File: config.mk
export PLATFORM = asap7
export DESIGN_NAME = sysid_check_ctrl_flat
export DESIGN_NICKNAME = d
export VERILOG_FILES = /design/src/rtl/sysid_check_ctrl_if.sv /design/src/rtl/sysid_check_ctrl.sv /design/src/flat_wrapper.sv
export SDC_FILE = /design/constraint.sdc
export NUM_CORES = 1
export LEC_CHECK = 0
export BUFFER_PORTS_ARGS = -buffer_cell BUFx4_ASAP7_75t_R
export CELL_PAD_IN_SITES_DETAIL_PLACEMENT = 1
export CELL_PAD_IN_SITES_GLOBAL_PLACEMENT = 1
export CORE_MARGIN = 1.2
export CORE_UTILIZATION = 40
export CORNER = TC
export DETAILED_ROUTE_END_ITERATION = 6
export HOLD_SLACK_MARGIN = 6.0
export PLACE_DENSITY_LB_ADDON = 0.1
export REMOVE_ABC_BUFFERS = 1
export SKIP_LAST_GASP = 1
export SLEW_MARGIN = 20
export SYNTH_ARGS = -nofsm -noshare
export SYNTH_HDL_FRONTEND = slang
export SYNTH_SLANG_ARGS = --single-unit
File: constraint.sdc
# times in ps, capacitances in fF
create_clock -name clock -period 370 [get_ports clock]
set_clock_uncertainty 10 [all_clocks]
set_input_delay 0 -clock clock [delete_from_list [all_inputs] [get_ports clock]]
set_output_delay 0 -clock clock [all_outputs]
set_load 2 [all_outputs]
File: src/rtl/sysid_check_ctrl_if.sv
// Avalon-MM read channel between the system-ID checker (master) and the sysid slave.
interface sysid_check_ctrl_if;
  logic        avm_address;
  logic        avm_read;
  logic [31:0] avm_readdata;
  logic        avm_waitrequest;

  modport master (output avm_address, avm_read, input avm_readdata, avm_waitrequest);
  modport slave  (input avm_address, avm_read, output avm_readdata, avm_waitrequest);
endinterface

File: src/rtl/sysid_check_ctrl.sv
// Boot-time system-ID checker: reads ID and timestamp words, compares against
// build-time values, retries on mismatch and reports pass/fail/timeout.
module sysid_check_ctrl #(
  parameter logic [31:0] EXPECTED_ID  = 32'h0000_0000,
  parameter logic [31:0] EXPECTED_TS  = 32'h6225_A104,
  parameter int          READ_LATENCY = 0,
  parameter int          TIMEOUT      = 255,
  parameter int          MAX_RETRY    = 2,
  parameter bit          AUTO_START   = 1'b1
) (
  input  logic               clock,
  input  logic               reset_n,
  input  logic               start,
  sysid_check_ctrl_if.master avm,
  output logic               busy,
  output logic               done,
  output logic               pass,
  output logic               err_id,
  output logic               err_ts,
  output logic               err_timeout,
  output logic [31:0]        id_value,
  output logic [31:0]        ts_value
);
  typedef enum logic [2:0] {IDLE, RD_ID, LAT_ID, RD_TS, LAT_TS, CHECK, DONE} state_t;

  localparam bit          LAT0      = (READ_LATENCY == 0);
  localparam logic [1:0]  LAT_INIT  = 2'(READ_LATENCY > 0 ? READ_LATENCY - 1 : 0);
  localparam logic [15:0] TMO_LAST  = 16'(TIMEOUT - 1);
  localparam logic [3:0]  RETRY_MAX = 4'(MAX_RETRY);

  state_t      state;
  logic [3:0]  retry_cnt;
  logic [15:0] tmo_cnt;
  logic [1:0]  lat_cnt;
  logic        auto_arm;
  logic        id_ok, ts_ok;

  assign id_ok = (id_value == EXPECTED_ID);
  assign ts_ok = (ts_value == EXPECTED_TS);

  always_ff @(posedge clock or negedge reset_n) begin
    if (!reset_n) begin
      state           <= IDLE;
      retry_cnt       <= '0;
      tmo_cnt         <= '0;
      lat_cnt         <= '0;
      auto_arm        <= AUTO_START;
      avm.avm_read    <= 1'b0;
      avm.avm_address <= 1'b0;
      busy            <= 1'b0;
      done            <= 1'b0;
      pass            <= 1'b0;
      err_id          <= 1'b0;
      err_ts          <= 1'b0;
      err_timeout     <= 1'b0;
      id_value        <= '0;
      ts_value        <= '0;
    end else begin
      done <= 1'b0;
      case (state)
        IDLE: if (start || auto_arm) begin
          state           <= RD_ID;
          avm.avm_read    <= 1'b1;
          avm.avm_address <= 1'b0;
          busy            <= 1'b1;
          pass            <= 1'b0;
          err_id          <= 1'b0;
          err_ts          <= 1'b0;
          err_timeout     <= 1'b0;
          retry_cnt       <= '0;
          tmo_cnt         <= '0;
          auto_arm        <= 1'b0;
        end
        RD_ID, RD_TS: begin
          if (avm.avm_waitrequest) begin
            tmo_cnt <= tmo_cnt + 16'd1;
            // A stuck slave is a hard failure; retrying would only stall boot longer.
            if (tmo_cnt == TMO_LAST) begin
              avm.avm_read <= 1'b0;
              err_timeout  <= 1'b1;
              pass         <= 1'b0;
              busy         <= 1'b0;
              done         <= 1'b1;
              state        <= DONE;
            end
          end else begin
            tmo_cnt <= '0;
            if (LAT0) begin
              if (state == RD_ID) begin
                id_value        <= avm.avm_readdata;
                avm.avm_address <= 1'b1;
                state           <= RD_TS;
              end else begin
                ts_value     <= avm.avm_readdata;
                avm.avm_read <= 1'b0;
                state        <= CHECK;
              end
            end else begin
              avm.avm_read <= 1'b0;
              lat_cnt      <= LAT_INIT;
              state        <= (state == RD_ID) ? LAT_ID : LAT_TS;
            end
          end
        end
        LAT_ID, LAT_TS: begin
          if (lat_cnt == 2'd0) begin
            if (state == LAT_ID) begin
              id_value        <= avm.avm_readdata;
              avm.avm_read    <= 1'b1;
              avm.avm_address <= 1'b1;
              state           <= RD_TS;
            end else begin
              ts_value <= avm.avm_readdata;
              state    <= CHECK;
            end
          end else begin
            lat_cnt <= lat_cnt - 2'd1;
          end
        end
        CHECK: begin
          err_id <= !id_ok;
          err_ts <= !ts_ok;
          if (id_ok && ts_ok) begin
            pass  <= 1'b1;
            busy  <= 1'b0;
            done  <= 1'b1;
            state <= DONE;
          end else if (retry_cnt < RETRY_MAX) begin
            retry_cnt       <= retry_cnt + 4'd1;
            avm.avm_read    <= 1'b1;
            avm.avm_address <= 1'b0;
            state           <= RD_ID;
          end else begin
            pass  <= 1'b0;
            busy  <= 1'b0;
            done  <= 1'b1;
            state <= DONE;
          end
        end
        DONE:    state <= IDLE;
        default: state <= IDLE;
      endcase
    end
  end
endmodule

File: src/flat_wrapper.sv
// flat-port wrapper written by rule: the top's interface ports become plain ports
module sysid_check_ctrl_flat 
#(
  parameter logic [31:0] EXPECTED_ID  = 32'h0000_0000,
  parameter logic [31:0] EXPECTED_TS  = 32'h6225_A104,
  parameter int          READ_LATENCY = 0,
  parameter int          TIMEOUT      = 255,
  parameter int          MAX_RETRY    = 2,
  parameter bit          AUTO_START   = 1'b1
)
  (clock, reset_n, start, busy, done, pass, err_id, err_ts, err_timeout, id_value, ts_value, avm_avm_address, avm_avm_read, avm_avm_readdata, avm_avm_waitrequest);
  sysid_check_ctrl_if avm_i ();
  input  logic clock;
  input  logic reset_n;
  input  logic start;
  output logic busy;
  output logic done;
  output logic pass;
  output logic err_id;
  output logic err_ts;
  output logic err_timeout;
  output logic [31:0] id_value;
  output logic [31:0] ts_value;
  output wire logic [$bits(avm_i.avm_address)-1:0] avm_avm_address;
  output wire logic [$bits(avm_i.avm_read)-1:0] avm_avm_read;
  input wire logic [$bits(avm_i.avm_readdata)-1:0] avm_avm_readdata;
  input wire logic [$bits(avm_i.avm_waitrequest)-1:0] avm_avm_waitrequest;
  assign avm_avm_address = avm_i.avm_address;
  assign avm_avm_read = avm_i.avm_read;
  assign avm_i.avm_readdata = avm_avm_readdata;
  assign avm_i.avm_waitrequest = avm_avm_waitrequest;
  sysid_check_ctrl #(.EXPECTED_ID(EXPECTED_ID), .EXPECTED_TS(EXPECTED_TS), .READ_LATENCY(READ_LATENCY), .TIMEOUT(TIMEOUT), .MAX_RETRY(MAX_RETRY), .AUTO_START(AUTO_START)) u_core (.clock(clock), .reset_n(reset_n), .start(start), .avm(avm_i), .busy(busy), .done(done), .pass(pass), .err_id(err_id), .err_ts(err_ts), .err_timeout(err_timeout), .id_value(id_value), .ts_value(ts_value));
endmodule
==> impl_metrics.json <==
{
  "tightestPinTransition_ps": 182,
  "portBuffers": 107,
  "synth_seq_cells": 98,
  "arrival_ps": 410,
  "core_um2": 169,
  "synth-simple-area-share_pct": 19.2,
  "route.vias.total": 5840,
  "ir_drop_uv": 4370,
  "status": "finished, final reports clean",
  "fin_nets": 898,
  "row_count": 48,
  "rsz0062_at_grt": "false",
  "finalHoldViolations": 0,
  "top_layer": "M5",
  "critical_path_class": "flop to flop",
  "fillerInstances": 1308,
  "netSwitchingFraction_pct": 39.8,
  "avgSynthCellArea_um2": 0.141,
  "setup_viol": 0,
  "min_from": "avm_avm_waitrequest",
  "grt_pass1_vias": 5892,
  "intPower_mw": 1.07,
  "power.density_nw_per_um2": 17700,
  "power_frac_clock_pct": 10.3,
  "worstSetupStartpointType": "flop",
  "slew_headroom_pct": 43.2,
  "period_share_pct": 97.4,
  "drtIter0Drc": 139,
  "wl_per_cell_um": 2.01,
  "synth_cells": 489,
  "grt_start_max_net_pins": 80,
  "worstSetupStartpoint": "u_core.tmo_cnt[7]",
  "gp_congestion": 0.561,
  "cts_tree": "built",
  "total_power_mw": 1.78,
  "wl_m3_mm": 1.05,
  "dp_cells": 779,
  "switching_power_mw": 0.710,
  "n_antenna_cell": 0,
  "synth_cell_types": 26,
  "hp-class": "input port to flop",
  "worstPathBufferInverterCount": 0,
  "fin_worst_hold_slack_ps": 8.36,
  "groute.usage.overall_pct": 9.85,
  "cts_buffer_depth": 2,
  "ios": 108,
  "clk_pin_slew_worst_paths_ps": 31,
  "finalWirelength_mm": 1.93,
  "yosysWarnings": 1,
  "die_h_um": 15.5,
  "root_buffer": "BUFx4",
  "p_seq_share_pct": 34.4,
  "htreeDepth": 3,
  "clock_latency_ps": 68,
  "drtPass1Iterations": 4,
  "layoutNonFillerInstCount": 963,
  "worstPathCellList": "OR4x2 -> OR3x2 -> OR3x2 -> OR3x1 -> OR3x1 -> AOI21x1 -> OAI22x1",
  "postRouteAntennaNets": 0,
  "syn2layout_area_growth_pct": 45.7,
  "r2r-start": "u_core.tmo_cnt[7]",
  "max_stage_delay_ps": 74,
  "drive_gt1_share_pct": 39.1,
  "synth_area_um2": 69.1,
  "ys_seq_area_share_pct": 53.8,
  "clock_sinks": 98,
  "avgViaCountPerCell": 6.06,
  "cp_max_fo": 5,
  "cts_buffers": 9,
  "initial_core_util_pct": 40.8,
  "synth_adder_area_share_pct": 0,
  "crit_path_end_kind": "flop",
  "chipWidth_um": 15.5,
  "dr_wl_m4_um": 140,
  "drv_slew": 0,
  "finalCriticalPeriod_ps": 360,
  "crit_family": "simple AND/OR/NAND/NOR gates",
  "synth-xor-area-share_pct": 0.464,
  "leakagePower_nw": 70.5,
  "timing.fmax_ghz": 2.77,
  "remaining_drc_errors": 0,
  "dieArea_um2": 242,
  "synth-compound-area-share_pct": 18.3,
  "power_frac_comb_pct": 55.3,
  "grt_pass1_wl_mm": 3.04,
  "gr-total-overflow": 0,
  "synth_comb_area_leader": "simple AND/OR/NAND/NOR gates",
  "dp_hpwl_mm": 1.19,
  "cp.required_ps": 420,
  "drv_cap": 0,
  "slowest_stage": "DFFASRHQNx1",
  "m2Wirelength_um": 662
}
## registers in the layout, indices dropped and copies added, names as in the netlist
signal and count:
u_core.auto_arm 1, u_core.avm.avm_address 1, u_core.avm.avm_read 1, u_core.busy 1, u_core.done 1, u_core.err_id 1, u_core.err_timeout 1, u_core.err_ts 1
u_core.id_value 32, u_core.lat_cnt 2, u_core.pass 1, u_core.retry_cnt 4, u_core.state 3, u_core.tmo_cnt 16, u_core.ts_value 32
## synth_stat cells, drive strengths merged
| cell type | instances | area, um^2 |
|---|---|---|
| OA211 | 1 | 0.117 |
| OA21 | 17 | 1.74 |
| XOR2 | 2 | 0.321 |
| AO32 | 3 | 0.350 |
| AND3 | 13 | 1.14 |
| TIEHI | 1 | 0.0437 |
| OR2 | 3 | 0.262 |
| NAND2 | 10 | 0.875 |
| OAI21 | 16 | 1.87 |
| OR3 | 12 | 1.08 |
| AO22 | 1 | 0.131 |
| AND2 | 5 | 0.437 |
| BUF | 23 | 1.79 |
| DFFASRHQN | 98 | 37.1 |
| NOR2 | 75 | 6.56 |
| OAI22 | 2 | 0.292 |
| INV | 89 | 3.89 |
| OR4 | 5 | 0.569 |
| AOI21 | 6 | 0.700 |
| AND5 | 6 | 0.700 |
| AO21 | 85 | 7.44 |
| AND4 | 16 | 1.63 |
## per-stage QoR
step / cell area (um^2) / setup TNS [ps] / util (%) / setup WS [ps]
after floorplan: 71.5 / -3474 / - / -108
after global placement: 86.5 / 0 / 51.1 / 18.8
after detailed placement: 86.5 / 0 / 51.1 / 13.6
after CTS: 100 / 0 / 59.1 / 5.97
after global routing: 101 / 0 / 59.4 / 1.55
final: 101 / 0 / 59.4 / 9.59
## worst paths after layout
kind | to | slack (ps) | cells after the start
worst max-delay path | u_core.tmo_cnt[15] | 10 | 7
worst min-delay path | u_core.state[1] | 8 | 5
worst max register to register | u_core.tmo_cnt[15] | 10 | 7
worst min register to register | u_core.busy | 47 | 1
max in group asynchronous | u_core.ts_value[4] | 232 | 8
min in group asynchronous | u_core.auto_arm | 14 | 7
## area by class of cell
type | count | area (um^2) | area share (%)
tap | 96 | 2.80 | 2.78
multi-input combinational | 278 | 26.2 | 26.0
clock buffer | 11 | 1.30 | 1.29
inverter | 89 | 3.89 | 3.87
timing repair buffer | 288 | 24.6 | 24.4
sequential | 98 | 37.1 | 36.9
tie | 98 | 4.29 | 4.26
clock inverter | 5 | 0.437 | 0.434
## worst reg2reg max path: cells and delay by family, from the launching register on
kind               cells  stage delay (ps)
and+or+nand+nor        5              230
DFF                    1               74
AOI/OAI and AO/OA      2               40
## layout by cell type (no fill, tap or decap), drive strengths merged
cell type,count
AOI21,6
AO22,1
TIEHI,98
AO21,85
OA21,17
OAI21,16
INV,94
DFFASRHQN,98
AO32,3
NOR2,75
OAI22,2
AND3,13
AND2,5
OR4,5
BUF,299
OR2,3
NAND2,10
AND5,6
AND4,16
XOR2,2
OR3,12
OA211,1
## routing by layer
layer / global-route usage, % / vias up
M6: 0 / 0
M7: 0 / -
M5: 3.57 / 0
M4: 3.06 / 85
M3: 22.1 / 299
M1: - / 2231
M2: 19.0 / 3225
## power by group through the flow
stage | logic, mW | registers (mW) | clock network (mW)
final | 0.986 | 0.612 | 0.184
after global routing | 1.04 | 0.622 | 0.194
after CTS | 0.966 | 0.612 | 0.185
after detailed placement | 0.880 | 0.621 | 0
after global placement | 0.867 | 0.619 | 0
after floorplan | 0.591 | 0.604 | 0
## cells by family (layout without fill, tap and decap cells)
logic type | Yosys count | after routing
and+or+nand+nor | 145 | 145
AOI/OAI and AO/OA | 131 | 131
buffers and inverters | 112 | 393
DFF | 98 | 98
xor gates and xnor gates | 2 | 2
other | 1 | 98
## timing repair
item,in CTS,in global routing
hold endpoints to repair,159,8
hold buffers,161,2
setup endpoints to repair,0,17
setup buffers,0,5
Power figures use the tool's default switching activity.
